### config.mk
export PLATFORM = asap7
export DESIGN_NAME = mini_cpu_mc
export DESIGN_NICKNAME = d
export VERILOG_FILES = /design/src/rtl/mini_cpu_mc.sv
export SDC_FILE = /design/constraint.sdc
export NUM_CORES = 1
export LEC_CHECK = 0
export BUFFER_PORTS_ARGS = -buffer_cell BUFx2_ASAP7_75t_R
export CAP_MARGIN = 20
export CORE_UTILIZATION = 25
export CORNER = TC
export DETAILED_ROUTE_END_ITERATION = 16
export PLACE_DENSITY = 0.54
export SYNTH_ARGS = -nofsm -noshare
export SYNTH_HDL_FRONTEND = slang
export SYNTH_SLANG_ARGS = --single-unit
### constraint.sdc
# times in ps, capacitances in fF
create_clock -name clk -period 890 [get_ports clk]
set_input_delay 133.5 -clock clk [delete_from_list [all_inputs] [get_ports clk]]
set_output_delay 133.5 -clock clk [all_outputs]
set_load 2 [all_outputs]
### src/rtl/mini_cpu_mc.sv
// mini_cpu_mc: multi-cycle mini processor with IDLE/FETCH/EXEC control,
// req/ack instruction fetch, logic ops, Z/C flags, branches, HALT/start
// control, a retire strobe and a combinational debug register read port.
module mini_cpu_mc #(
  parameter int unsigned DATA_W = 8,
  parameter int unsigned NREGS  = 4,
  parameter int unsigned PC_W   = 8
) (
  input  logic              clk,
  input  logic              rst,
  input  logic              start,
  output logic              imem_req,
  output logic [PC_W-1:0]   imem_addr,
  input  logic              imem_ack,
  input  logic [15:0]       imem_data,
  output logic              halted,
  output logic              retire,
  output logic              flag_z,
  output logic              flag_c,
  input  logic [2:0]        dbg_sel,
  output logic [DATA_W-1:0] dbg_data
);

  localparam int unsigned RIDX_W = $clog2(NREGS);

  typedef enum logic [1:0] {
    S_IDLE,
    S_FETCH,
    S_EXEC
  } state_e;

  typedef enum logic [3:0] {
    OP_ADD  = 4'd0,
    OP_SUB  = 4'd1,
    OP_AND  = 4'd2,
    OP_OR   = 4'd3,
    OP_XOR  = 4'd4,
    OP_LDI  = 4'd5,
    OP_BRZ  = 4'd6,
    OP_JMP  = 4'd7,
    OP_HALT = 4'd8
  } op_e;

  state_e              state_q, state_d;
  logic [PC_W-1:0]     pc_q, pc_d;
  logic [15:0]         ir_q, ir_d;
  logic                z_q, z_d;
  logic                c_q, c_d;
  logic [DATA_W-1:0]   regs_q [NREGS];

  op_e                 opcode;
  logic [RIDX_W-1:0]   rd_idx, rs1_idx, rs2_idx, dbg_idx;
  logic [DATA_W-1:0]   op_a, op_b;
  logic [31:0]         imm32;
  logic [DATA_W-1:0]   imm_data;
  logic [PC_W-1:0]     imm_pc;
  logic [DATA_W:0]     sum_w, diff_w;
  logic [DATA_W-1:0]   alu_res;
  logic                alu_c, alu_wr;
  logic                rf_we;
  logic [DATA_W-1:0]   rf_wdata;
  logic                unused_bits;

  // Instruction field decode; register indices keep only their low bits.
  assign opcode  = op_e'(ir_q[15:12]);
  assign rd_idx  = ir_q[9 +: RIDX_W];
  assign rs1_idx = ir_q[6 +: RIDX_W];
  assign rs2_idx = ir_q[3 +: RIDX_W];
  assign dbg_idx = dbg_sel[RIDX_W-1:0];

  // imm8 is zero-extended through 32 bits, then cut to the target width,
  // which covers both the widening and the truncating parameterisations.
  assign imm32    = {24'd0, ir_q[7:0]};
  assign imm_data = imm32[DATA_W-1:0];
  assign imm_pc   = imm32[PC_W-1:0];

  assign op_a = (rs1_idx == '0) ? '0 : regs_q[rs1_idx];
  assign op_b = (rs2_idx == '0) ? '0 : regs_q[rs2_idx];

  // Top bit of the widened sum is the carry; of the widened difference, the borrow.
  assign sum_w  = {1'b0, op_a} + {1'b0, op_b};
  assign diff_w = {1'b0, op_a} - {1'b0, op_b};

  assign dbg_data  = (dbg_idx == '0) ? '0 : regs_q[dbg_idx];
  assign imem_addr = pc_q;
  assign flag_z    = z_q;
  assign flag_c    = c_q;

  assign unused_bits = ^{dbg_sel, ir_q, imm32};

  // State register.
  always_ff @(posedge clk or posedge rst) begin
    if (rst) state_q <= S_IDLE;
    else     state_q <= state_d;
  end

  // Next-state logic: start only matters in IDLE, ack only in FETCH.
  always_comb begin
    state_d = state_q;
    case (state_q)
      S_IDLE:  if (start)    state_d = S_FETCH;
      S_FETCH: if (imem_ack) state_d = S_EXEC;
      S_EXEC:  state_d = (opcode == OP_HALT) ? S_IDLE : S_FETCH;
      default: state_d = S_IDLE;
    endcase
  end

  // Moore outputs decoded from the current state.
  always_comb begin
    imem_req = (state_q == S_FETCH);
    halted   = (state_q == S_IDLE);
    retire   = (state_q == S_EXEC);
  end

  // ALU result for the register-register opcodes.
  always_comb begin
    alu_res = '0;
    alu_c   = 1'b0;
    alu_wr  = 1'b0;
    case (opcode)
      OP_ADD: begin alu_res = sum_w[DATA_W-1:0];  alu_c = sum_w[DATA_W];  alu_wr = 1'b1; end
      OP_SUB: begin alu_res = diff_w[DATA_W-1:0]; alu_c = diff_w[DATA_W]; alu_wr = 1'b1; end
      OP_AND: begin alu_res = op_a & op_b; alu_wr = 1'b1; end
      OP_OR:  begin alu_res = op_a | op_b; alu_wr = 1'b1; end
      OP_XOR: begin alu_res = op_a ^ op_b; alu_wr = 1'b1; end
      default: ;
    endcase
  end

  // Datapath next state: instruction latch in FETCH, pc/flags/writeback in EXEC.
  always_comb begin
    ir_d     = ir_q;
    pc_d     = pc_q;
    z_d      = z_q;
    c_d      = c_q;
    rf_we    = 1'b0;
    rf_wdata = alu_res;
    if (state_q == S_FETCH && imem_ack) ir_d = imem_data;
    if (state_q == S_EXEC) begin
      pc_d = pc_q + PC_W'(1);
      // Flags follow the computed result even when the write to R0 is dropped.
      if (alu_wr) begin
        rf_we = 1'b1;
        z_d   = (alu_res == '0);
        c_d   = alu_c;
      end
      case (opcode)
        OP_LDI: begin rf_we = 1'b1; rf_wdata = imm_data; end
        OP_BRZ: if (z_q) pc_d = imm_pc;
        OP_JMP: pc_d = imm_pc;
        default: ;
      endcase
    end
  end

  // Datapath registers.
  always_ff @(posedge clk or posedge rst) begin
    if (rst) begin
      pc_q <= '0;
      ir_q <= '0;
      z_q  <= 1'b0;
      c_q  <= 1'b0;
    end else begin
      pc_q <= pc_d;
      ir_q <= ir_d;
      z_q  <= z_d;
      c_q  <= c_d;
    end
  end

  // Register file; R0 is never written so it stays at its reset value of 0.
  always_ff @(posedge clk or posedge rst) begin
    if (rst) begin
      regs_q <= '{default: '0};
    end else if (rf_we && rd_idx != '0) begin
      regs_q[rd_idx] <= rf_wdata;
    end
  end

endmodule

==> results of run 1 <==
[report_power, final]
part	internal (mW)	total, mW	leakage (nW)	switching [mW]
sequential	0.105	0.157	8.54	0.0527
clock	0.0159	0.0385	1.06	0.0226
combinational	0.235	0.466	40.5	0.231
[layout make-up]
| cell class | instances | area [um^2] | share of cell area [%] |
|---|---|---|---|
| flip-flops and latches | 50 | 19.0 | 26.5 |
| repair buffers | 41 | 3.00 | 4.20 |
| tie cells | 50 | 2.19 | 3.06 |
| well taps | 118 | 3.44 | 4.81 |
| clock buffers | 7 | 0.758 | 1.06 |
| inverters | 54 | 2.46 | 3.44 |
| multi-input cells | 370 | 40.6 | 56.8 |
| clock inverters | 1 | 0.117 | 0.163 |
[routing by layer]
metal | global-route usage (%) | vias up | part of all wire [%]
M7 | 0 | - | 0
M6 | 0 | 0 | 0
M1 | - | 1854 | -
M2 | 13.9 | 2816 | 42
M5 | 1.05 | 0 | 1.6
M4 | 1.24 | 28 | 5.8
M3 | 11.7 | 208 | 50
[sequential cells by signal, indices dropped and copies added, names as in the netlist]
| name | flops |
|---|---|
| regs_q | 24 |
| flag_c | 1 |
| imem_addr | 8 |
| ir_q | 14 |
| state_q | 2 |
| flag_z | 1 |
[worst register-to-register path, stage by stage, from the launching register on]
cell         delay (ps)
DFFASRHQNx1         120
INVx3                51
NAND2x1              37
OA21x2               36
INVx1                27
FAx1                 45
INVx1                22
FAx1                 44
AND3x1               36
OR4x1                28
AND4x1               34
OR3x1                19
XNOR2x2              35
OA221x2              42
AOI22x1              19
[through the flow]
step | std cells | util, %
global route | 691 | 28.1
CTS | 691 | 28.1
floorplan | 548 | -
global placement | 683 | 27.8
detailed placement | 683 | 27.8
finish | 691 | 28.1
[worst paths after layout]
check / to / slack, ps / depth (start not counted) / start
setup / recovery: regs_q[23] / 276 / 14 / ir_q[4]
hold / removal: imem_addr[5] / 62 / 1 / imem_addr[5]
setup reg to reg: regs_q[23] / 276 / 14 / ir_q[4]
hold reg to reg: imem_addr[5] / 62 / 1 / imem_addr[5]
max in group asynchronous: regs_q[23] / 728 / 3 / rst
min in group asynchronous: imem_addr[2] / 109 / 3 / rst
[cell usage in the layout (no fill, tap or decap), types with 8 or more instances in the layout]
cell	n
XNOR2x2	11
OAI21x1	8
DFFASRHQNx1	50
BUFx2	41
AO32x1	8
INVx1	49
OA211x2	18
OR2x2	20
OA21x2	38
AND3x1	11
AND4x1	9
TIEHIx1	50
OR3x1	32
AO21x1	41
NOR2x1	11
AO211x2	13
AND2x2	44
AOI211x1	9
AOI21x1	13
NAND2x1	37
[cells by family after synthesis]
logic type / count (synthesis) / synth area share [%]
flops: 50 / 29.5
other cells: 1 / 0.0681
simple gates: 174 / 24.3
fa+ha+maj: 8 / 1.98
compound gates: 174 / 33.4
xor+xnor: 14 / 3.50
buf+inv: 78 / 7.17
==> flow_summary.toml, run 1 <==
[timing]
max_slew.worst_pin.slew_ps = 178
tns_ps = 0
holdWs_ps = 61.8
fin_crit_ps = 614
setup_slack_ps = 276
skew_ps = 4.37
max_freq_mhz = 1630
setup_violations = 0
rsz0062_at_grt = "false"
worst_slew_margin_rel_pct = 44.3
fin_crit_sh_pct = 69.0
maxSlewViolCount = 0
timing.final.hold_violations = 0

[finish]
fin_area_um2 = 71.5
fill_cells = 1198
area_growth_pct = 11.4
nets = 598
n_antenna_cell = 0
drive_above_1_share_pct = 37.9

[outcome]
status = "complete, no violations"

[global_routing]
grt_pass1_vias = 4348
grt_pass1_wl_um = 2350
grt_overflow_total = 0
grt_usage_pct = 5.73
grt_max_degree = 51

[critical_path]
cp-start-kind = "flip-flop"
crit_buf_inv = 3
crit_type = "reg -> reg"
path_max_fanout = 16
critPathRequiredTime_ps = 932
crit_slowest_cell = "DFFASRHQNx1"
cp_cell_sequence = "INVx3 > NAND2x1 > OA21x2 > INVx1 > FAx1 > INVx1 > FAx1 > AND3x1 > OR4x1 > AND4x1 > OR3x1 > XNOR2x2 > OA221x2 > AOI22x1"
end_kind = "flip-flop"
crit_family = "simple AND/OR/NAND/NOR gates"
max_stage_delay_ps = 120
cp_data_arrival_time_ps = 656

[place]
hpwl_um = 1180
dpl_cell_area_um2 = 70.7
place.port_buffers = 40
dp_slack_ps = 279
globalplace.congestion = 0.553

[route]
wl_m4_um = 89
drt_wl_total_um = 1530
ant_nets = 0
wl_per_cell_um = 2.22
drc_errors = 0
wl_m2_um = 649
vias = 4906
drt_pass1_iterations = 4
drtIter0Drc = 105
avgViaCountPerCell = 7.10
m3_length_um = 768

[floorplanning]
die_height_um = 18.0
core_um2 = 255
io_pins = 44
start_util_pct = 25.2
die_area_um2 = 325
core.rowCount = 59
die_x_um = 18.0

[clock_tree]
cts_tree = "done"
clockRootBuffer = "BUFx4"
clock_path_buffers = 2
cts_resized = 0
clk_pin_slew_worst_paths_ps = 30
cts_buffers = 5
post-cts-setup-buffer-count = 0
cts.htree.levels = 2
clk_latency_ps = 61
numClockSinks = 50
hold_buffers = 0

[yosys]
synth_top_area_share_pct = 29.5
synthArstFlopShare_pct = 100
synth_area_um2 = 64.2
synth_seq_cells = 50
synth_seq_area_share_pct = 29.5
synth.avg_cell_area_um2 = 0.129
yosysTopAreaCell = "DFFASRHQNx1"
synthTopCellsByCount = "50 x DFFASRHQNx1, 50 x INVx1, 44 x AND2x2"
syn_inst = 499
synth_ff_type = "DFFASRHQNx1"
synth_cell_types = 41
yosys_warnings = 1
synthTopCellsByArea = "DFFASRHQNx1 30%, OA21x2 6.0%, AND2x2 6.0%"

[flow_run]
drv_cap = 0

[min_path]
hold_path_class = "reg -> reg"

[power]
power_mw = 0.662
irDropWorstVdd_v = 0.00167
p_per_area_mw_per_mm2 = 9250
p_leak_nw = 50.1
Note: power is estimated with default switching activity, not from simulation.
==> run 2: changes to the inputs <==
--- a/config.mk
+++ b/config.mk
@@ -10,7 +10,7 @@
 export CORE_UTILIZATION = 25
 export CORNER = TC
 export DETAILED_ROUTE_END_ITERATION = 16
-export PLACE_DENSITY = 0.54
+export PLACE_DENSITY = 0.56
 export SYNTH_ARGS = -nofsm -noshare
 export SYNTH_HDL_FRONTEND = slang
 export SYNTH_SLANG_ARGS = --single-unit
==> constraint.sdc (replaced) <==
# times in ps, capacitances in fF
create_clock -name clk -period 560 [get_ports clk]
set_input_delay 84 -clock clk [delete_from_list [all_inputs] [get_ports clk]]
set_output_delay 84 -clock clk [all_outputs]
set_load 2 [all_outputs]
==> flow_summary.toml, run 2 (synthesized netlist as in run 1, its figures left out) <==
[global_routing]
grt_pass1_wl_um = 2340
grtUsagem4_pct = 1.30
grt_max_degree = 32
use_m3_pct = 11.7
m2_usage_pct = 13.5
grt_pass1_vias = 4468
grt_usage_pct = 5.68
grt_overflow_total = 0
grt-busiest-layer = "M2"

[power]
p_seq_share_pct = 21.7
netSwitchingFraction_pct = 45.7
irDropWorstVdd_v = 0.00314
p_int_mw = 0.582
p_per_area_mw_per_mm2 = 14700
p_clk_share_pct = 5.9
p_leak_nw = 51.9
switchingPower_mw = 0.489
pwr-share-comb_pct = 72.5

[clock_tree]
cts_tree = "done"
clockRootBuffer = "BUFx4"
hold_buffers = 0
clk_latency_ps = 62
clk_pin_slew_worst_paths_ps = 31
numClockSinks = 50
cts.htree.levels = 2
clock_path_buffers = 2
cts_buffers = 5

[route]
ant_nets = 0
drt_pass1_iterations = 3
wl_per_cell_um = 2.15
drt_wl_total_um = 1520
avgViaCountPerCell = 6.85
vias = 4833
drc_errors = 0
drtIter0Drc = 107

[critical_path]
cp_cell_sequence = "BUFx3 > NAND2x1 > OA211x2 > NOR2x1 > NOR2x1 > FAx1 > INVx1 > FAx1 > AND3x1 > OR4x1 > AND4x1 > OR3x1 > XNOR2x2 > OA221x2 > AOI22x1"
crit_type = "reg -> reg"
path_max_fanout = 5
cp-start-kind = "flip-flop"
crit_family = "simple AND/OR/NAND/NOR gates"
crit_slowest_cell = "DFFASRHQNx1"
max_stage_delay_ps = 73
crit_buf_inv = 2
cp_data_arrival_time_ps = 565
critPathRequiredTime_ps = 602
end_kind = "flip-flop"

[outcome]
status = "complete, no violations"

[floorplanning]
die_area_um2 = 325
die_x_um = 18.0
start_util_pct = 25.2
io_pins = 44
die_height_um = 18.0
core.rowCount = 59
core_um2 = 255

[finish]
largest-register = "regs_q"
layout_common_cells = "50 x DFFASRHQNx1, 50 x TIEHIx1, 49 x INVx1, 44 x AND2x2, 41 x AO21x1"
drive_above_1_share_pct = 39.5
instances_no_fill = 706
nets = 613
fill_cells = 1244
n_antenna_cell = 0
area_growth_pct = 13.5
largest_reg_flops = 24

[timing]
worst_slew_margin_rel_pct = 64.7
tns_ps = 0
setup_violations = 0
max_freq_mhz = 1910
skew_ps = 5.40
timing.final.hold_violations = 0
max_slew.worst_pin.slew_ps = 113
rsz0062_at_grt = "false"
fin_crit_ps = 523
fin_crit_sh_pct = 93.3
maxSlewViolCount = 0

[place]
place.port_buffers = 40
hpwl_um = 1220
globalplace.congestion = 0.568
placed_cells = 694

[min_path]
hold_path_class = "in -> async"

[flow_run]
drv_cap = 0
-- run 2: through the flow --
stage                     util, %  hold WS [ps]  total power [mW]  worst slack, ps  cell area [um^2]
final                        28.6          36.6              1.07             37.4              72.9
after global routing         28.6          36.6              1.12             14.0              72.9
after CTS                    28.5          37.3              1.07             15.2              72.5
after detailed placement     28.1          63.6              1.01             17.5              71.6
after global placement       28.1          63.6              1.01             21.0              71.6
after floorplan                 -          59.6             0.918             37.1              66.4
-- run 2: power by group through the flow --
stage	clock network [mW]	registers [mW]	logic, mW
global placement	0	0.241	0.766
floorplan	0	0.217	0.701
global route	0.0673	0.237	0.816
finish	0.0628	0.232	0.776
detailed placement	0	0.241	0.766
CTS	0.0647	0.238	0.768
-- run 2: routing by layer --
layer | wire [um] | vias to the layer above
M1 | - | 1884
M2 | 632 | 2708
M3 | 764 | 211
M4 | 95 | 30
M5 | 28 | 0
M6 | 0 | 0
M7 | 0 | -
-- run 2: path summary, 6_finish.rpt --
path | startpoint | to | slack, ps | depth (start not counted)
worst min register to register | imem_addr[6] | imem_addr[6] | 63 | 1
worst min-delay path | rst | imem_addr[0] | 37 | 2
min in group clk | imem_data[2] | ir_q[2] | 41 | 2
worst max register to register | ir_q[4] | regs_q[15] | 37 | 15
worst max-delay path | ir_q[4] | regs_q[15] | 37 | 15
max in group asynchronous | rst | imem_addr[6] | 417 | 3
-- run 2: cell type report --
cell class,instances,area (um^2),share of cell area (%)
clock buffer,6,0.714,0.980
clock inverter,2,0.190,0.260
inverter,54,2.46,3.38
multi-input combinational,370,40.6,55.7
sequential,50,19.0,26.0
tap,118,3.44,4.72
tie,50,2.19,3.00
timing repair buffer,56,4.32,5.92
-- run 2: timing repair --
action,4_1_cts,5_1_grt
setup endpoints to repair,0,4
setup buffers,0,4
gates resized for setup,0,0
==> run 3: changes to the inputs <==
--- a/config.mk
+++ b/config.mk
@@ -5,12 +5,13 @@
 export SDC_FILE = /design/constraint.sdc
 export NUM_CORES = 1
 export LEC_CHECK = 0
+export ABC_AREA = 1
 export BUFFER_PORTS_ARGS = -buffer_cell BUFx2_ASAP7_75t_R
 export CAP_MARGIN = 20
-export CORE_UTILIZATION = 25
+export CORE_UTILIZATION = 55
 export CORNER = TC
 export DETAILED_ROUTE_END_ITERATION = 16
-export PLACE_DENSITY = 0.56
+export PLACE_DENSITY = 0.88
 export SYNTH_ARGS = -nofsm -noshare
 export SYNTH_HDL_FRONTEND = slang
 export SYNTH_SLANG_ARGS = --single-unit
==> constraint.sdc (replaced) <==
# times in ps, capacitances in fF
create_clock -name clk -period 615 [get_ports clk]
set_input_delay 92.25 -clock clk [delete_from_list [all_inputs] [get_ports clk]]
set_output_delay 92.25 -clock clk [all_outputs]
set_load 2 [all_outputs]
==> flow_summary.toml, run 3 <==
[global_routing]
grt_pass1_vias = 4632
grt_usage_pct = 9.41
grt_overflow_total = 0
grt_pass1_wl_um = 2090
grt_max_degree = 51

[finish]
n_antenna_cell = 0
largest-register = "regs_q"
drive_above_1_share_pct = 22.2
final_common_cell = "INVx1"
nets = 651
fin_area_um2 = 72.2
layout_common_cells = "83 x INVx1, 69 x NOR2x1, 68 x NAND2x1, 50 x DFFASRHQNx1, 50 x TIEHIx1"
largest_reg_flops = 24
area_growth_pct = 9.75

[route]
drt_pass1_iterations = 4
drc_errors = 0
vias = 4864
wl_per_cell_um = 1.76
ant_nets = 0
drtIter0Drc = 118
drt_wl_total_um = 1240
avgViaCountPerCell = 6.89

[yosys]
synth.most_common_cell = "INVx1"
synthTopCellsByArea = "DFFASRHQNx1 29%, NOR2x1 9.2%, NAND2x1 9.0%"
synth.avg_cell_area_um2 = 0.121
yosysTopAreaCell = "DFFASRHQNx1"
synth_area_um2 = 65.8
synth_seq_cells = 50
synth_seq_area_share_pct = 28.8
yosys_warnings = 1
synth_ff_type = "DFFASRHQNx1"
synthTopCellsByCount = "84 x INVx1, 69 x NOR2x1, 68 x NAND2x1"
synth_cell_types = 41
synthArstFlopShare_pct = 100
synth_top_area_share_pct = 28.8
syn_inst = 546

[floorplanning]
core_um2 = 118
io_pins = 44
start_util_pct = 55.9
die_height_um = 12.9
die_area_um2 = 167
die_x_um = 12.9
core.rowCount = 40

[timing]
setup_violations = 0
max_slew.worst_pin.slew_ps = 244
setup_slack_ps = 120
fin_crit_ps = 495
rsz0062_at_grt = "false"
max_freq_mhz = 2020
timing.final.hold_violations = 0
worst_slew_margin_rel_pct = 23.8
fin_crit_sh_pct = 80.5
tns_ps = 0
skew_ps = 5.24
maxSlewViolCount = 0

[power]
p_leak_nw = 49.8
p_per_area_mw_per_mm2 = 13200
irDropWorstVdd_v = 0.00455

[clock_tree]
clk_latency_ps = 61
numClockSinks = 50
cts_resized = 0
post-cts-setup-buffer-count = 0
clockRootBuffer = "BUFx4"
clk_pin_slew_worst_paths_ps = 33
hold_buffers = 0
cts_buffers = 5
cts_tree = "done"
clock_path_buffers = 2
cts.htree.levels = 2

[flow_run]
drv_cap = 0

[critical_path]
critPathRequiredTime_ps = 660
end_kind = "flip-flop"
crit_type = "reg -> reg"
path_max_fanout = 11
cp_data_arrival_time_ps = 540
cp-start-kind = "flip-flop"

[place]
globalplace.congestion = 0.614
dpl_cell_area_um2 = 71.2
hpwl_um = 1010
dp_slack_ps = 127
place.port_buffers = 40

[outcome]
status = "complete, no violations"

[min_path]
hold_path_class = "in -> reg"
[run 3: worst max-delay path: stages, from the launching register on]
cell and delay [ps]:
DFFASRHQNx1 117, INVx2 40, NOR2x2 33, AOI22x1 28, FAx1 41, INVx1 32, MAJx2 39, OAI21x1 19
NAND2x1 12, AO21x1 23, NAND2x1 19, NOR2x1 24, NAND2x1 16, OA21x2 27
[run 3: final cells by class]
| class | count | area (um^2) |
|---|---|---|
| Tap cell | 80 | 2.33 |
| Sequential cell | 50 | 19.0 |
| Timing Repair Buffer | 43 | 3.18 |
| Tie cell | 50 | 2.19 |
| Clock inverter | 3 | 0.510 |
| Fill cell | 577 | 45.6 |
| Clock buffer | 5 | 0.510 |
| Multi-Input combinational cell | 381 | 40.2 |
| Inverter | 94 | 4.37 |
[run 3: logic make-up (layout without fill, tap and decap cells)]
| kind of cell | count (synthesis) | in the layout | share of synthesized area (%) |
|---|---|---|---|
| adder cells (fa/ha/maj) | 6 | 6 | 1.53 |
| flip-flops | 50 | 50 | 28.8 |
| AND/OR/NAND/NOR | 196 | 196 | 28.6 |
| AO/OA/AOI/OAI | 173 | 173 | 29.4 |
| XOR/XNOR | 6 | 6 | 1.53 |
| buffers and inverters | 114 | 145 | 10.1 |
| other | 1 | 50 | 0.0665 |
[run 3: where the power goes]
part	leakage, nW	internal [mW]	switching [mW]
registers	8.34	0.152	0.0510
logic	40.5	0.252	0.446
clock network	0.952	0.0179	0.0356
[run 3: final timing paths]
path	from	endpoint	slack, ps	cells after the start
max in group asynchronous	rst	flag_z	493	2
max reg2reg	ir_q[7]	regs_q[4]	120	13
min reg2reg	imem_addr[4]	imem_addr[4]	56	1
max	ir_q[7]	regs_q[4]	120	13
min in group asynchronous	rst	ir_q[9]	76	2
min	imem_data[14]	ir_q[14]	46	2
[run 3: per-stage QoR]
step	util, %	instances	power [mW]	hold WS (ps)
2_1_floorplan	-	595	0.839	56.0
3_3_place_gp	60.4	698	0.887	57.7
3_5_place_dp	60.4	698	0.901	58.2
4_1_cts	61.3	706	0.953	46.1
5_1_grt	61.3	706	0.995	44.3
6_report	61.3	706	0.956	45.6
[run 3: routing by layer]
layer	GRT usage [%]	vias to the layer above	wire, um
M2	21.7	2628	441
M1	-	1867	-
M7	0	-	0
M4	1.68	37	126
M5	2.13	0	31
M6	0	0	0
M3	20.3	332	642
